--- src/rtl/game_pkg.sv ---
// ---------------------------------------------------------------------------
// game_pkg
// Shared types and widths for the game pipeline (frame scheduler, ball,
// platform, collision, renderer).
//   PX_W / PY_W    pixel X / Y coordinate widths
//   BSZ_W          ball size width
//   PSZ_W          platform half-width width
//   frame_state_e  frame scheduler states
//   geometry_t     one frame's worth of ball + platform geometry
// ---------------------------------------------------------------------------
package game_pkg;

    localparam int PX_W  = 10;
    localparam int PY_W  = 9;
    localparam int BSZ_W = 3;
    localparam int PSZ_W = 6;

    typedef enum logic [1:0] {
        IDLE   = 2'd0,
        ISSUE  = 2'd1,
        BUSY   = 2'd2,
        COMMIT = 2'd3
    } frame_state_e;

    typedef struct packed {
        logic [PX_W-1:0]  x;
        logic [PY_W-1:0]  y;
        logic [BSZ_W-1:0] ball_size;
        logic [PX_W-1:0]  platx;
        logic [PY_W-1:0]  platy;
        logic [PSZ_W-1:0] plat_size;
    } geometry_t;

    // Saturating increment used by event counters that must not wrap.
    function automatic logic [7:0] sat_inc8(input logic [7:0] value);
        return (value == 8'hFF) ? value : value + 8'd1;
    endfunction

endpackage

--- src/rtl/frame_scheduler_if.sv ---
// ---------------------------------------------------------------------------
// frame_scheduler_if
// Link between the frame scheduler and the game engine (ball, platform,
// collision).
//   cal_frame   scheduler -> engine : 1-cycle start-of-frame pulse
//   frame_done  engine -> scheduler : 1-cycle frame-complete pulse
//   ballX/ballY/ball_size/platX/platY/plat_size
//               engine -> scheduler : live geometry
// Modports: master = scheduler side, slave = engine side.
// ---------------------------------------------------------------------------
interface frame_scheduler_if;
    import game_pkg::*;

    logic             cal_frame;
    logic             frame_done;
    logic [PX_W-1:0]  ballX;
    logic [PY_W-1:0]  ballY;
    logic [BSZ_W-1:0] ball_size;
    logic [PX_W-1:0]  platX;
    logic [PY_W-1:0]  platY;
    logic [PSZ_W-1:0] plat_size;

    modport master (
        output cal_frame,
        input  frame_done, ballX, ballY, ball_size, platX, platY, plat_size
    );

    modport slave (
        input  cal_frame,
        output frame_done, ballX, ballY, ball_size, platX, platY, plat_size
    );

endinterface

--- src/rtl/frame_divider.sv ---
// ---------------------------------------------------------------------------
// frame_divider
// Counts vsync ticks 0..FRAME_DIV-1 and flags the tick that closes a game
// frame. The count is held at zero while the game is paused so that a resume
// always waits a full FRAME_DIV ticks.
//   clk, rst     clock, synchronous active-high reset
//   i_vsync      1-cycle vertical-blank tick
//   i_run        1 = game running; 0 = clear the count
//   o_boundary   combinational: this vsync is a frame boundary
// ---------------------------------------------------------------------------
module frame_divider #(
    parameter int FRAME_DIV = 1
) (
    input  logic clk,
    input  logic rst,
    input  logic i_vsync,
    input  logic i_run,
    output logic o_boundary
);
    localparam int               DIV_W = (FRAME_DIV > 1) ? $clog2(FRAME_DIV) : 1;
    localparam logic [DIV_W-1:0] LAST  = DIV_W'(FRAME_DIV - 1);

    logic [DIV_W-1:0] r_cnt;

    always_ff @(posedge clk) begin
        if (rst || !i_run) begin
            r_cnt <= '0;
        end else if (i_vsync) begin
            r_cnt <= (r_cnt == LAST) ? '0 : r_cnt + DIV_W'(1);
        end
    end

    assign o_boundary = i_run & i_vsync & (r_cnt == LAST);

endmodule

--- src/rtl/frame_scheduler.sv ---
// ---------------------------------------------------------------------------
// frame_scheduler
// Starts one game frame per FRAME_DIV vsync ticks (or per i_step while
// paused), waits for the collision engine, then snapshots the geometry into
// the display registers in one clock so the renderer never sees a torn frame.
// Dropped frame starts and hung frames are reported.
//   clk, rst        clock, synchronous active-high reset
//   i_vsync         1-cycle vertical-blank tick
//   i_game_run      1 = free-running frames, 0 = paused
//   i_step          1-cycle single-step request (honoured only while paused)
//   eng             engine link: cal_frame out, frame_done + geometry in
//   o_busy          frame in flight (ISSUE or BUSY)
//   o_disp_*        committed geometry snapshot
//   o_disp_update   1-cycle pulse when o_disp_* change
//   o_frame_cnt     committed frames (wraps)
//   o_overrun_cnt   dropped frame starts (saturates)
//   o_timeout_err   sticky watchdog flag
// ---------------------------------------------------------------------------
module frame_scheduler import game_pkg::*; #(
    parameter int FRAME_DIV = 1,
    parameter int TIMEOUT   = 65535
) (
    input  logic                 clk,
    input  logic                 rst,
    input  logic                 i_vsync,
    input  logic                 i_game_run,
    input  logic                 i_step,
    frame_scheduler_if.master    eng,
    output logic                 o_busy,
    output logic [PX_W-1:0]      o_disp_ballX,
    output logic [PY_W-1:0]      o_disp_ballY,
    output logic [BSZ_W-1:0]     o_disp_ball_size,
    output logic [PX_W-1:0]      o_disp_platX,
    output logic [PY_W-1:0]      o_disp_platY,
    output logic [PSZ_W-1:0]     o_disp_plat_size,
    output logic                 o_disp_update,
    output logic [15:0]          o_frame_cnt,
    output logic [7:0]           o_overrun_cnt,
    output logic                 o_timeout_err
);
    localparam int              WD_W    = $clog2(TIMEOUT + 1);
    localparam logic [WD_W-1:0] WD_LAST = WD_W'(TIMEOUT - 1);

    frame_state_e    r_state;
    logic            r_cal_frame;
    logic            r_busy;
    geometry_t       r_disp;
    logic            r_disp_update;
    logic [15:0]     r_frame_cnt;
    logic [7:0]      r_overrun_cnt;
    logic            r_timeout_err;
    logic [WD_W-1:0] r_wdog;

    logic            w_boundary;
    logic            w_trigger;
    geometry_t       w_live;

    frame_divider #(.FRAME_DIV(FRAME_DIV)) u_divider (
        .clk        (clk),
        .rst        (rst),
        .i_vsync    (i_vsync),
        .i_run      (i_game_run),
        .o_boundary (w_boundary)
    );

    // i_step is meaningless while running; only the divider starts frames then.
    assign w_trigger = w_boundary | (~i_game_run & i_step);

    assign w_live = '{x:         eng.ballX,
                      y:         eng.ballY,
                      ball_size: eng.ball_size,
                      platx:     eng.platX,
                      platy:     eng.platY,
                      plat_size: eng.plat_size};

    // NOTE: every register here is state, so it is written with <= only;
    // the pulse outputs get a default of 0 at the top of the clocked branch
    // and are raised on the one transition that owns them.
    always_ff @(posedge clk) begin
        if (rst) begin
            r_state       <= IDLE;
            r_cal_frame   <= 1'b0;
            r_busy        <= 1'b0;
            r_disp        <= '0;
            r_disp_update <= 1'b0;
            r_frame_cnt   <= '0;
            r_overrun_cnt <= '0;
            r_timeout_err <= 1'b0;
            r_wdog        <= '0;
        end else begin
            r_cal_frame   <= 1'b0;
            r_disp_update <= 1'b0;

            // A frame boundary that arrives while a frame is still in flight
            // (including the commit cycle) is dropped, never queued.
            if (w_boundary && r_state != IDLE) begin
                r_overrun_cnt <= sat_inc8(r_overrun_cnt);
            end

            case (r_state)
                IDLE: begin
                    if (w_trigger) begin
                        r_state     <= ISSUE;
                        r_cal_frame <= 1'b1;
                        r_busy      <= 1'b1;
                    end
                end
                ISSUE: begin
                    r_state <= BUSY;
                    r_wdog  <= '0;
                end
                BUSY: begin
                    // The snapshot is taken on the done cycle itself, so the
                    // engine may move on to the next frame's geometry at once.
                    if (eng.frame_done) begin
                        r_state       <= COMMIT;
                        r_busy        <= 1'b0;
                        r_disp        <= w_live;
                        r_disp_update <= 1'b1;
                        r_frame_cnt   <= r_frame_cnt + 16'd1;
                    end else if (r_wdog == WD_LAST) begin
                        r_state       <= IDLE;
                        r_busy        <= 1'b0;
                        r_timeout_err <= 1'b1;
                    end else begin
                        r_wdog <= r_wdog + WD_W'(1);
                    end
                end
                COMMIT: begin
                    r_state <= IDLE;
                end
                default: begin
                    r_state <= IDLE;
                end
            endcase
        end
    end

    assign eng.cal_frame     = r_cal_frame;
    assign o_busy            = r_busy;
    assign o_disp_ballX      = r_disp.x;
    assign o_disp_ballY      = r_disp.y;
    assign o_disp_ball_size  = r_disp.ball_size;
    assign o_disp_platX      = r_disp.platx;
    assign o_disp_platY      = r_disp.platy;
    assign o_disp_plat_size  = r_disp.plat_size;
    assign o_disp_update     = r_disp_update;
    assign o_frame_cnt       = r_frame_cnt;
    assign o_overrun_cnt     = r_overrun_cnt;
    assign o_timeout_err     = r_timeout_err;

endmodule

--- src/flat_wrapper.sv ---
// flat-port wrapper written by rule: the top's interface ports become plain ports
module frame_scheduler_flat import game_pkg::*;
#(
    parameter int FRAME_DIV = 1,
    parameter int TIMEOUT   = 65535
)
  (clk, rst, i_vsync, i_game_run, i_step, o_busy, o_disp_ballX, o_disp_ballY, o_disp_ball_size, o_disp_platX, o_disp_platY, o_disp_plat_size, o_disp_update, o_frame_cnt, o_overrun_cnt, o_timeout_err, eng_cal_frame, eng_frame_done, eng_ballX, eng_ballY, eng_ball_size, eng_platX, eng_platY, eng_plat_size);
  frame_scheduler_if eng_i ();
  input  logic clk;
  input  logic rst;
  input  logic i_vsync;
  input  logic i_game_run;
  input  logic i_step;
  output logic o_busy;
  output logic [PX_W-1:0] o_disp_ballX;
  output logic [PY_W-1:0] o_disp_ballY;
  output logic [BSZ_W-1:0] o_disp_ball_size;
  output logic [PX_W-1:0] o_disp_platX;
  output logic [PY_W-1:0] o_disp_platY;
  output logic [PSZ_W-1:0] o_disp_plat_size;
  output logic o_disp_update;
  output logic [15:0] o_frame_cnt;
  output logic [7:0] o_overrun_cnt;
  output logic o_timeout_err;
  output wire logic [$bits(eng_i.cal_frame)-1:0] eng_cal_frame;
  input wire logic [$bits(eng_i.frame_done)-1:0] eng_frame_done;
  input wire logic [$bits(eng_i.ballX)-1:0] eng_ballX;
  input wire logic [$bits(eng_i.ballY)-1:0] eng_ballY;
  input wire logic [$bits(eng_i.ball_size)-1:0] eng_ball_size;
  input wire logic [$bits(eng_i.platX)-1:0] eng_platX;
  input wire logic [$bits(eng_i.platY)-1:0] eng_platY;
  input wire logic [$bits(eng_i.plat_size)-1:0] eng_plat_size;
  assign eng_cal_frame = eng_i.cal_frame;
  assign eng_i.frame_done = eng_frame_done;
  assign eng_i.ballX = eng_ballX;
  assign eng_i.ballY = eng_ballY;
  assign eng_i.ball_size = eng_ball_size;
  assign eng_i.platX = eng_platX;
  assign eng_i.platY = eng_platY;
  assign eng_i.plat_size = eng_plat_size;
  frame_scheduler #(.FRAME_DIV(FRAME_DIV), .TIMEOUT(TIMEOUT)) u_core (.clk(clk), .rst(rst), .i_vsync(i_vsync), .i_game_run(i_game_run), .i_step(i_step), .eng(eng_i), .o_busy(o_busy), .o_disp_ballX(o_disp_ballX), .o_disp_ballY(o_disp_ballY), .o_disp_ball_size(o_disp_ball_size), .o_disp_platX(o_disp_platX), .o_disp_platY(o_disp_platY), .o_disp_plat_size(o_disp_plat_size), .o_disp_update(o_disp_update), .o_frame_cnt(o_frame_cnt), .o_overrun_cnt(o_overrun_cnt), .o_timeout_err(o_timeout_err));
endmodule
--- config.mk ---
export PLATFORM = ihp-sg13g2
export DESIGN_NAME = frame_scheduler_flat
export DESIGN_NICKNAME = d
export VERILOG_FILES = /design/src/rtl/game_pkg.sv /design/src/rtl/frame_scheduler_if.sv /design/src/rtl/frame_divider.sv /design/src/rtl/frame_scheduler.sv /design/src/flat_wrapper.sv
export SDC_FILE = /design/constraint.sdc
export NUM_CORES = 1
export LEC_CHECK = 0
export CORE_MARGIN = 20
export CORE_UTILIZATION = 61
export DETAILED_ROUTE_END_ITERATION = 16
export DONT_BUFFER_PORTS = 1
export HOLD_SLACK_MARGIN = 0.12
export PLACE_DENSITY = 0.78
export SLEW_MARGIN = 20
export SYNTH_ARGS = -nofsm -noshare
export SYNTH_HDL_FRONTEND = slang
export SYNTH_SLANG_ARGS = --single-unit
--- constraint.sdc ---
create_clock -name clk -period 1.4 [get_ports clk]
set_clock_uncertainty 0.1 [all_clocks]
set_input_delay 0 -clock clk [delete_from_list [all_inputs] [get_ports clk]]
set_output_delay 0 -clock clk [all_outputs]
set_load 0.02 [all_outputs]
# Yosys cells after proc, flatten, opt, wreduce, memory -nomap -nowiden
# Cells that the tools add are included.
[totals]
regBits = 94
latch_bits = 0
ram_bits = 0
mem_bits_ro = 0
inputBits = 53
wordCells = 67
n_memories = 0
[classes]
add_sub_neg = 4
n_mul = 0
n_div = 0
n_lt_le_gt_ge = 0
eq_ne = 9
shift = 0
muxes = 14
bitwise_logic = 10
reduce_logical = 15
[op_table]
columns = ["operator", "count"]
rows = [
  ["adder 16 x 1 -> 16 bit, second input constant", 2],
  ["two-way mux 16 bit", 2],
  ["case mux 16 bit (2 select lines)", 1],
  ["equality test 16 bit, second input constant", 1],
  ["AND reduction 3 bit", 3],
  ["adder 8 x 1 -> 8 bit, second input constant", 1],
  ["equality test 8 bit, second input constant", 1],
  ["case mux 2 bit (4 select lines)", 1],
  ["two-way mux 1 bit", 6],
  ["two-way mux 2 bit", 3],
  ["NOT 1 bit", 6],
  ["AND reduction 2 bit", 3],
  ["nonzero test 2 bit", 3],
  ["equality test 2 bit, second input constant", 2],
  ["!= test 2 bit, second input constant", 2],
  ["OR reduction 2 bit", 2],
  ["AND 1 bit", 3],
  ["!= test 3 x 2 -> 1 bit, second input constant", 1],
  ["equality test 2 x 1 -> 1 bit, second input constant", 1],
  ["zero test 2 bit", 1],
  ["!= test 2 x 1 -> 1 bit, second input constant", 1],
  ["case mux 1 bit (2 select lines)", 1],
  ["adder 1 bit, second input constant", 1],
  ["logical AND 1 bit", 1],
  ["3 further kinds", 3],
]

# Longest topological paths before layout
# Gate-level depths: netlist of the first run.
[depth]
depth_word = 5
ltp_mapped = 7

# By module
# From an unflattened synthesis of the first run, not the netlist that was laid out.
[hier_totals]
cells_unflattened = 456
hier_area_um2 = 7812.8
[modules_own_cells]
columns = ["module", "instances", "cells_per_inst", "area_each_um2"]
rows = [
  ["frame_scheduler", 1, 455, 7803.7],
  ["frame_divider", 1, 1, 9.1],
]

# Least setup slack after synthesis of the first run
# No wires, ideal clock.
[synth_path]
path_type = "register to register"
start = "register u_core.r_frame_cnt[1], in the netlist u_core.o_frame_cnt[1]"
end = "register u_core.r_frame_cnt[15], in the netlist u_core.o_frame_cnt[15]"
arrival_time_ns = 1.177
t_required_ns = 1.174
path_slack_ns = -0.004
path_stages_with_launch = 6
n_path_buf = 0
path_cell_list = "dfrbpq_1 > nand4_1 > nor4_2 > nand4_1 > or3_1 > a21oi_1"
[synth_via]
elab_chain_cells = 1
[synth_lines]
columns = ["item", "line", "source"]
rows = [
  ["start: declaration", "frame_scheduler.sv:49", "logic [15:0] r_frame_cnt;"],
  ["start signal: assignment", "frame_scheduler.sv:120", "r_frame_cnt <= r_frame_cnt + 16'd1;"],
  ["adder 16 x 1 -> 16 bit", "frame_scheduler.sv:120", ""],
]
# No other way between the ends.
# A chain may end at the register's enable or synchronous reset.

# Worst setup path in the final report of the first run
[layout_path]
start = "register u_core.r_wdog[10]"
end = "register u_core.r_wdog[10]"
[layout_via]
elab_chain_cells = 4
[layout_lines]
columns = ["item", "line", "source"]
rows = [
  ["start: declaration", "frame_scheduler.sv:52", "logic [WD_W-1:0] r_wdog;"],
  ["start signal: assignment", "frame_scheduler.sv:126", "r_wdog <= r_wdog + WD_W'(1);"],
  ["adder 16 x 1 -> 16 bit", "frame_scheduler.sv:126", ""],
  ["two-way mux 16 bit", "frame_scheduler.sv:121", "end else if (r_wdog == WD_LAST) begin"],
  ["two-way mux 16 bit", "frame_scheduler.sv:115", "if (eng.frame_done) begin"],
  ["case mux 16 bit (2 select lines)", "frame_scheduler.sv:100", "case (r_state)"],
]
# Parallel ways exist; a longest one is shown, timed or not. The select of a mux whose other input is x is not followed.

==> results.toml, run 1 <==
[logic_synthesis]
synth_top_area_frac = 0.590
syn_area_um2 = 7720
synthTopCellsByCount = "115 x nand2_1, 93 x dfrbpq_1, 58 x a21oi_1"
ys_top_cells_by_area = "dfrbpq_1 59%, nand2_1 11%, a21oi_1 6.8%, nor2_1 3.8%, xor2_1 3.8%"
syn_inst = 449
synth.largest_area_cell = "dfrbpq_1"
yosysWarnings = 1
syn_area_per_cell_um2 = 17.2
synth_cell_types = 27
synth_seq_cells = 93
ys_seq_area_frac = 0.590
yosysMostFrequentCell = "nand2_1"
synth_ff_type = "dfrbpq_1"

[detailed_routing]
firstDrtPassIters = 4
drt_iter0_markers = 193
ant_nets = 0
wirelength_mm = 17.1
avgRoutedWirePerCell_um = 26.6
via_per_inst = 5.71
post-route-drc-count = 0
via_count = 3671

[cells_and_area]
final_util = 0.821
final_nets = 695
areaGrowthSynthToFinish_pct = 30.4
antenna_cells = 0
layout.cells.non_filler = 643
drive_gt1_frac = 0.0622

[sta]
period_share = 0.950
tightest_slew_ps = 309
hold_slack_ps = -161
rsz0062_at_grt = "yes"
max_freq_ghz = 0.752
setup_viol = 0
slew_violations = 0
drv_fanout = 2
min_period_ps = 1330
finalHoldViolations = 84
relSlewSlack = 0.877

[power]
ir_drop_mv = 9.05
switchingPower_w = 0.000867
p_int_w = 0.00471
p_leak_nw = 213
p_comb_frac = 0.062
p_per_area_nw_per_um2 = 554
pwr-share-clk = 0.269
swShare = 0.155
power_w = 0.00558
seqPwrFrac = 0.669

[clock_tree]
cts_buffer_depth = 2
clock_latency_ps = 330
htree_levels = 4
clock_sinks = 93
root_buffer = "buf_4"
numCtsBuffers = 17
cts_tree = "built"
clk_pin_slew_ps = 30

[critical_path]
critPathMaxFanout = 4
cp-start-kind = "flop"
path_class = "reg -> reg"
crit_required_ps = 1510
critPathArrivalTime_ps = 1450
endpoint_kind = "flop"
r2r_cells = 4

[die]
die_h_um = 152
tapCellCount = 0
start_util = 0.629
die_area_um2 = 23200
core-area_um2 = 12300
die_w_um = 152
ios = 128
fp-row-count = 29

[placement]
gp_congestion = 0.606
dp_hpwl_mm = 11.0
io_buffers = 0
placed_cells_incl_taps = 553

[run_status]
outcome = "finished, violations left"
violations = "hold timing, fanout limit"

[global_routing]
grt_pass1_vias = 3638
antenna_found_initial = 0
grt-ovfl-total = 0
grt_usage = 0.0981
grt_max_degree = 84
grt_pass1_wl_mm = 25.9

[worst_hold_path]
hold_path_depth = 3
hp-class = "in -> reg"

[run]
cap_violations = 0
## path summary, 6_finish.rpt
check                                        from  slack [ps]                 endpoint
worst min-delay path                          rst        -160  u_core.o_overrun_cnt[7]
worst min register to register   u_core.r_wdog[6]         230         u_core.r_wdog[6]
worst max-delay path            u_core.r_wdog[10]          70        u_core.r_wdog[10]
worst max register to register  u_core.r_wdog[10]          70        u_core.r_wdog[10]
## layer usage
layer | GRT usage | routed length (um)
Metal2 | 0.272 | 9620
Metal5 | 0 | 17
Metal3 | 0.135 | 6790
Metal4 | 0.00197 | 670
## power by group through the flow
stage               Clock [W]  Sequential [W]  Combinational [W]
global route          0.00161         0.00373           0.000375
finish                0.00150         0.00373           0.000344
global placement            0         0.00377           0.000160
CTS                   0.00152         0.00373           0.000276
floorplan                   0         0.00376           0.000141
detailed placement          0         0.00377           0.000167
## registers in the layout, indices dropped and copies added (netlist names), 2 cells and up
| register | count |
|---|---|
| u_core.o_disp_ballX | 10 |
| u_core.o_disp_ballY | 9 |
| u_core.o_disp_ball_size | 3 |
| u_core.o_disp_platX | 10 |
| u_core.o_disp_platY | 9 |
| u_core.o_disp_plat_size | 6 |
| u_core.o_frame_cnt | 16 |
| u_core.o_overrun_cnt | 8 |
| u_core.r_state | 2 |
| u_core.r_wdog | 16 |
## layout by cell type (no fill, tap or decap), types with 2 or more instances in the layout
cell           count
nand2b_1           7
nor3_1             9
a21oi_1           58
nand4_1           12
inv_1             10
nor2_1            38
buf_16             2
buf_8             18
dfrbpq_2           2
nor2_2             2
and2_1             7
buf_2              8
buf_1             33
tiehi             93
or3_1              4
xnor2_1            7
dlygate4sd3_1     59
dfrbpq_1          91
and3_1             5
o21ai_1           11
nor2b_2            2
a221oi_1           3
and4_1             3
buf_4              2
nand2_1          114
nor2b_1            4
nand3_1           10
xor2_1            20
## per-stage QoR
step	hold WS, ps	TNS, ps	setup WS (ps)	area [um^2]
after global routing	-177	-29.2	-17.1	10100
after CTS	-366	0	17.7	9830
final	-161	0	69.4	10100
after global placement	-20.4	0	79.2	8480
after detailed placement	-19.7	0	4.50	8480
after floorplan	5.76	0	39.5	8380
## repair_timing
action                                  4_1_cts  5_1_grt
hold buffers                                 57        4
gates resized for setup                       0       14
pin swaps                                     1        3
endpoints found under the setup margin        1       45
setup buffers                                 1        7
hold endpoints to repair                     93       89
## final cells by class
cell class,count,area (um^2)
clock buffer,17,392
clock inverter,3,16.3
fill,421,2190
inverter,7,38.1
multi-input combinational,325,2960
sequential,93,4560
tie,93,675
timing repair buffer,105,1430
## cells by family (layout without fill, tap and decap cells)
| logic type | Yosys count | in the layout | share of synthesized area |
|---|---|---|---|
| AO/OA/AOI/OAI | 73 | 73 | 0.0884 |
| flip-flops | 93 | 93 | 0.590 |
| buffers and inverters | 30 | 132 | 0.0287 |
| AND/OR/NAND/NOR | 224 | 224 | 0.238 |
| XOR/XNOR | 27 | 27 | 0.0508 |
| multiplexers | 1 | 1 | 0.00235 |
| other | 1 | 93 | 0.000941 |
## critical path, stage by stage, from the launching register on
cell and delay [ps]:
dfrbpq_1 210, nor2_1 50, dlygate4sd3_1 370, dlygate4sd3_1 380
mux2_1 110
Power figures use the tool's default switching activity.
==> run 2, diff against run 1 <==
--- a/config.mk
+++ b/config.mk
@@ -5,12 +5,13 @@
 export SDC_FILE = /design/constraint.sdc
 export NUM_CORES = 1
 export LEC_CHECK = 0
+export CAP_MARGIN = 15
 export CORE_MARGIN = 20
 export CORE_UTILIZATION = 61
 export DETAILED_ROUTE_END_ITERATION = 16
 export DONT_BUFFER_PORTS = 1
 export HOLD_SLACK_MARGIN = 0.12
-export PLACE_DENSITY = 0.78
+export PLACE_DENSITY = 0.81
 export SLEW_MARGIN = 20
 export SYNTH_ARGS = -nofsm -noshare
 export SYNTH_HDL_FRONTEND = slang
==> run 2 against run 1 <==
  * The flow finishes with violations (hold timing, fanout limit, setup timing)
  * Power rose by 0.37%
  * Die area did not move
  * Sequential cell count unchanged
  * Highest routed layer is now Metal4
  * Via count is 7.1% higher
  * Global-route usage shrank 0.70 points
  * Sequential power is essentially flat
  * Non-clock buffer count down 6
  * Design area is 1.8% lower
  * First-iteration DRC count rose by 87%
  * Combinational power down 8.7%
==> results.toml, run 2 (synthesis gave the netlist of run 1 again) <==
[cells_and_area]
antenna_cells = 0
final_util = 0.806
areaGrowthSynthToFinish_pct = 28.1
final_cell_mix = "115 x nand2_1, 93 x dfrbpq_1, 93 x tiehi, 58 x a21oi_1, 56 x dlygate4sd3_1"
final_common_cell = "nand2_1"
fin_area_um2 = 9880
drive_gt1_frac = 0.0471
final_nets = 689

[die]
fp-row-count = 29
tapCellCount = 0
ios = 128
die_h_um = 152
core-area_um2 = 12300
die_area_um2 = 23200
start_util = 0.629
die_w_um = 152

[clock_tree]
cts_buffer_depth = 2
cts_tree = "built"
numCtsBuffers = 17
clock_latency_ps = 340
clk_pin_slew_ps = 40
root_buffer = "buf_4"
htree_levels = 4
clock_sinks = 93

[power]
p_per_area_nw_per_um2 = 566
power_w = 0.00560
ir_drop_mv = 12.1
p_leak_nw = 222

[detailed_routing]
via_per_inst = 6.17
via_count = 3930
firstDrtPassIters = 4
wirelength_mm = 18.7
wl_metal2_mm = 10.0
post-route-drc-count = 0
drt_iter0_markers = 360
wl_metal4_mm = 1.13
ant_nets = 0
avgRoutedWirePerCell_um = 29.4
dr_wl_metal3_mm = 7.57

[global_routing]
grt-ovfl-total = 0
grt_pass1_vias = 3378
grt_usage = 0.0911
grt_max_degree = 84
grt_pass1_wl_mm = 23.7
antenna_found_initial = 0

[sta]
finalSetupTns_ps = -2.80
fin_ws_ps = -2.80
slew_violations = 0
relSlewSlack = 0.890
max_freq_ghz = 0.713
drv_fanout = 1
hold_slack_ps = -383
finalHoldViolations = 87
rsz0062_at_grt = "yes"
period_share = 1.00
setup_viol = 1
tightest_slew_ps = 276
min_period_ps = 1400

[run_status]
violations = "hold timing, fanout limit, setup timing"
outcome = "finished, violations left"

[worst_hold_path]
hold_path_depth = 1
hp-class = "in -> reg"
min_from = "rst"

[placement]
dp_hpwl_mm = 11.7
io_buffers = 0
place_area_um2 = 8510
gp_congestion = 0.600

[critical_path]
crit_required_ps = 1510
startpoint = "u_core.r_state[0]"
endpoint_kind = "flop"
r2r_cells = 7
r2r-start = "u_core.r_state[0]"
path_class = "reg -> reg"
cp-start-kind = "flop"
critPathArrivalTime_ps = 1510
critPathMaxFanout = 8

[run]
cap_violations = 0
[run 2: changes by cell type in the layout (fill, tap and decap cells not counted), moves of 2 or more]
cell           delta
dfrbpq_2          -2
buf_16            -2
nor2_2            -2
dfrbpq_1          +2
dlygate4sd3_1     -3
nor2_1            +2
[run 2: per-layer routing]
layer,vias to the layer above,track usage,part of all wire
Metal5,-,0,0
Metal4,0,0.000984,0.060
Metal3,200,0.130,0.40
Metal2,1882,0.248,0.54
Metal1,1848,-,-
[run 2: power by group]
group / total, W / switching [W] / internal (W)
sequential: 0.00373 / 0.0000609 / 0.00367
clock: 0.00155 / 0.000681 / 0.000870
combinational: 0.000314 / 0.000164 / 0.000151
[run 2: per-stage QoR]
| step | worst slack (ps) | hold WS, ps | std cells |
|---|---|---|---|
| 2_1_floorplan | 39.5 | 5.76 | 541 |
| 3_3_place_gp | 117 | -20.2 | 557 |
| 3_5_place_dp | 66.0 | -16.1 | 557 |
| 4_1_cts | 11.7 | -373 | 593 |
| 5_1_grt | -114 | -400 | 637 |
| 6_report | -2.80 | -383 | 637 |
[run 2: path summary, 6_finish.rpt]
path / slack (ps) / endpoint
max: -3 / u_core.o_disp_ballX[2]
min: -380 / u_core.o_overrun_cnt[7]
min reg2reg: 230 / u_core.r_wdog[6]
max reg2reg: -3 / u_core.o_disp_ballX[2]
[run 2: repair_timing]
item,in CTS,in global routing
endpoints found under the setup margin,0,19
hold buffers,16,40
endpoints found under the hold margin,93,89
setup buffers,0,4
gates resized for setup,0,6
[run 2: worst max-delay path: stages, from the launching register on]
cell and delay, ps:
dfrbpq_1 180, buf_2 110, nor2b_1 150, and2_1 210, buf_8 120, buf_1 170, nand2_1 130, a21oi_1 100
[run 2: area by class of cell]
class / instances / area, um^2
Fill cell: 418 / 2380
Tie cell: 93 / 675
Sequential cell: 93 / 4560
Multi-Input combinational cell: 325 / 2940
Timing Repair Buffer: 99 / 1260
Inverter: 7 / 38.1
Clock buffer: 17 / 392
Clock inverter: 3 / 16.3
==> run 3, diff against run 2 <==
--- a/config.mk
+++ b/config.mk
@@ -5,6 +5,7 @@
 export SDC_FILE = /design/constraint.sdc
 export NUM_CORES = 1
 export LEC_CHECK = 0
+export ABC_AREA = 1
 export CAP_MARGIN = 15
 export CORE_MARGIN = 20
 export CORE_UTILIZATION = 61
==> run 3 against run 2 <==
  * The flow still finishes with violations (hold timing, fanout limit, setup timing)
  * Critical path depth increased by 4
  * Die area is 2.2% lower
  * First-iteration DRC count increased by 110%
  * Critical path type unchanged
  * Largest cell class unchanged
==> results.toml, run 3 <==
[run_status]
outcome = "finished, violations left"
violations = "hold timing, fanout limit, setup timing"

[critical_path]
slowest_stage = "dfrbpq_2"
endpoint_kind = "flop"
crit_required_ps = 1510
critPathMaxFanout = 5
critPathArrivalTime_ps = 1910
path_cells = "inv_4, nand3_1, nor2_2, nand4_1, nor3_2, nand4_1, buf_2, nor3_2, nand2_2, nand2b_1, nor2b_1"
path_class = "reg -> reg"
cp-start-kind = "flop"
worst_path_largest_cell_delay_ps = 200

[logic_synthesis]
synth_ff_type = "dfrbpq_1"
synthTopCellsByCount = "93 x dfrbpq_1, 87 x inv_1, 63 x a21oi_1"
synth.largest_area_cell = "dfrbpq_1"
yosysMostFrequentCell = "dfrbpq_1"
syn_area_um2 = 7490
ys_seq_area_frac = 0.609
synth_top_area_frac = 0.609
synth_cell_types = 21
syn_area_per_cell_um2 = 16.1
syn_inst = 464
synth_seq_cells = 93
ys_top_cells_by_area = "dfrbpq_1 61%, a21oi_1 7.6%, o21ai_1 7.0%, inv_1 6.3%, nor2_1 4.5%"
yosysWarnings = 1

[sta]
relSlewSlack = 0.909
max_freq_ghz = 0.556
fin_ws_ps = -398
rsz0062_at_grt = "yes"
setup_viol = 59
finalHoldViolations = 38
min_period_ps = 1800
tightest_slew_ps = 228
hold_slack_ps = -398
finalSetupTns_ps = -6980
drv_fanout = 1
period_share = 1.28
slew_violations = 0

[power]
pwr-share-clk = 0.279
switchingPower_w = 0.00139
p_leak_nw = 160
p_comb_frac = 0.108
p_int_w = 0.00503
swShare = 0.217
seqPwrFrac = 0.613
p_per_area_nw_per_um2 = 574
ir_drop_mv = 5.98

[detailed_routing]
post-route-drc-count = 0
via_per_inst = 6.93
ant_nets = 0
via_count = 5315
avgRoutedWirePerCell_um = 39.7
drt_iter0_markers = 764
wirelength_mm = 30.4
firstDrtPassIters = 4

[clock_tree]
root_buffer = "buf_4"
clock_latency_ps = 360
clock_sinks = 93
numCtsBuffers = 17
htree_levels = 4
cts_tree = "built"
cts_buffer_depth = 2
hold_buffers = 101
clk_pin_slew_ps = 40

[cells_and_area]
final_common_cell = "dlygate4sd3_1"
final_cell_mix = "101 x dlygate4sd3_1, 93 x tiehi, 92 x buf_1, 85 x dfrbpq_1, 81 x inv_1"
fillCellCount = 158
regArea_um2 = 4570
layout.cells.non_filler = 767
antenna_cells = 0
multi_input_area_um2 = 2490
areaGrowthSynthToFinish_pct = 49.6
final_nets = 808
drive_gt1_frac = 0.134

[die]
fp-row-count = 28
core-area_um2 = 11700
ios = 128
die_area_um2 = 22700
start_util = 0.641
die_w_um = 151
tapCellCount = 0
die_h_um = 151

[global_routing]
grt_pass1_vias = 4542
antenna_found_initial = 0
grt_pass1_wl_mm = 35.0
grt_max_degree = 27
grt-ovfl-total = 0
grt_usage = 0.145

[placement]
placed_cells_incl_taps = 599
dp_hpwl_mm = 11.7
gp_congestion = 0.504
io_buffers = 0

[worst_hold_path]
hp-class = "in -> reg"

[run]
cap_violations = 0
-- run 3: cell types whose count changed after synthesis, sizes merged, moves of 7 or more --
cell and delta:
o21ai +47, nand2 -82, xor2 -20, inv +81
xnor2 -7, nand4 -7, nor3 +19, nor2 +7
-- run 3: timing repair --
| item | CTS | global route |
|---|---|---|
| setup buffers | 7 | 35 |
| hold endpoints to repair | 93 | 41 |
| pin swaps | 3 | 28 |
| endpoints found under the setup margin | 9 | 65 |
| gates resized for setup | 10 | 72 |
-- run 3: path summary, 6_finish.rpt --
kind / from / endpoint / slack [ps] / depth (start not counted)
worst max-delay path: u_core.r_state[0] / u_core.o_frame_cnt[15] / -400 / 11
worst min-delay path: rst / u_core.o_timeout_err / -400 / 1
worst max register to register: u_core.r_state[0] / u_core.o_frame_cnt[15] / -400 / 11
worst min register to register: u_core.r_wdog[6] / u_core.r_wdog[6] / 250 / 1
-- run 3: power by group through the flow --
stage                     Clock [W]  Sequential (W)  Combinational (W)
after global placement            0         0.00396           0.000275
after global routing        0.00186         0.00394           0.000721
after CTS                   0.00164         0.00392           0.000472
after detailed placement          0         0.00396           0.000291
final                       0.00180         0.00394           0.000693
after floorplan                   0         0.00393           0.000209
-- run 3: per-layer routing --
layer / GRT usage / wire, um
Metal2: 0.382 / 13100
Metal3: 0.200 / 11600
Metal4: 0.0231 / 5510
Metal5: 0.00129 / 240
-- run 3: logic make-up (layout without fill, tap and decap cells) --
logic type      after synthesis  count (layout)  share of synthesized area
other cells                   1              93                   0.000969
buf+inv                     108             319                     0.0846
compound gates              125             125                      0.153
simple gates                137             137                      0.152
flops                        93              93                      0.609
-- run 3: metrics by stage --
| stage | cell area (um^2) | setup slack (ps) | utilization | total power, W |
|---|---|---|---|---|
| finish | 11200 | -398 | 0.958 | 0.00643 |
| global route | 11200 | -474 | 0.958 | 0.00653 |
| CTS | 10700 | -97.0 | 0.916 | 0.00604 |
| detailed placement | 8480 | -113 | 0.726 | 0.00425 |
| global placement | 8480 | 25.9 | 0.726 | 0.00423 |
| floorplan | 8180 | -89.0 | - | 0.00414 |
-- run 3: area by class of cell --
type | count | share of cell area
flip-flops and latches | 93 | 0.408
clock buffers | 28 | 0.0421
repair buffers | 200 | 0.220
multi-input cells | 262 | 0.222
inverters | 88 | 0.0460
tie cells | 93 | 0.0603
clock inverters | 3 | 0.00146
-- run 3: critical path: cells and delay by family (launching register included) --
kind | cells | cell delay, ps
buf+inv | 2 | 150
simple gates | 9 | 1210
flops | 1 | 200
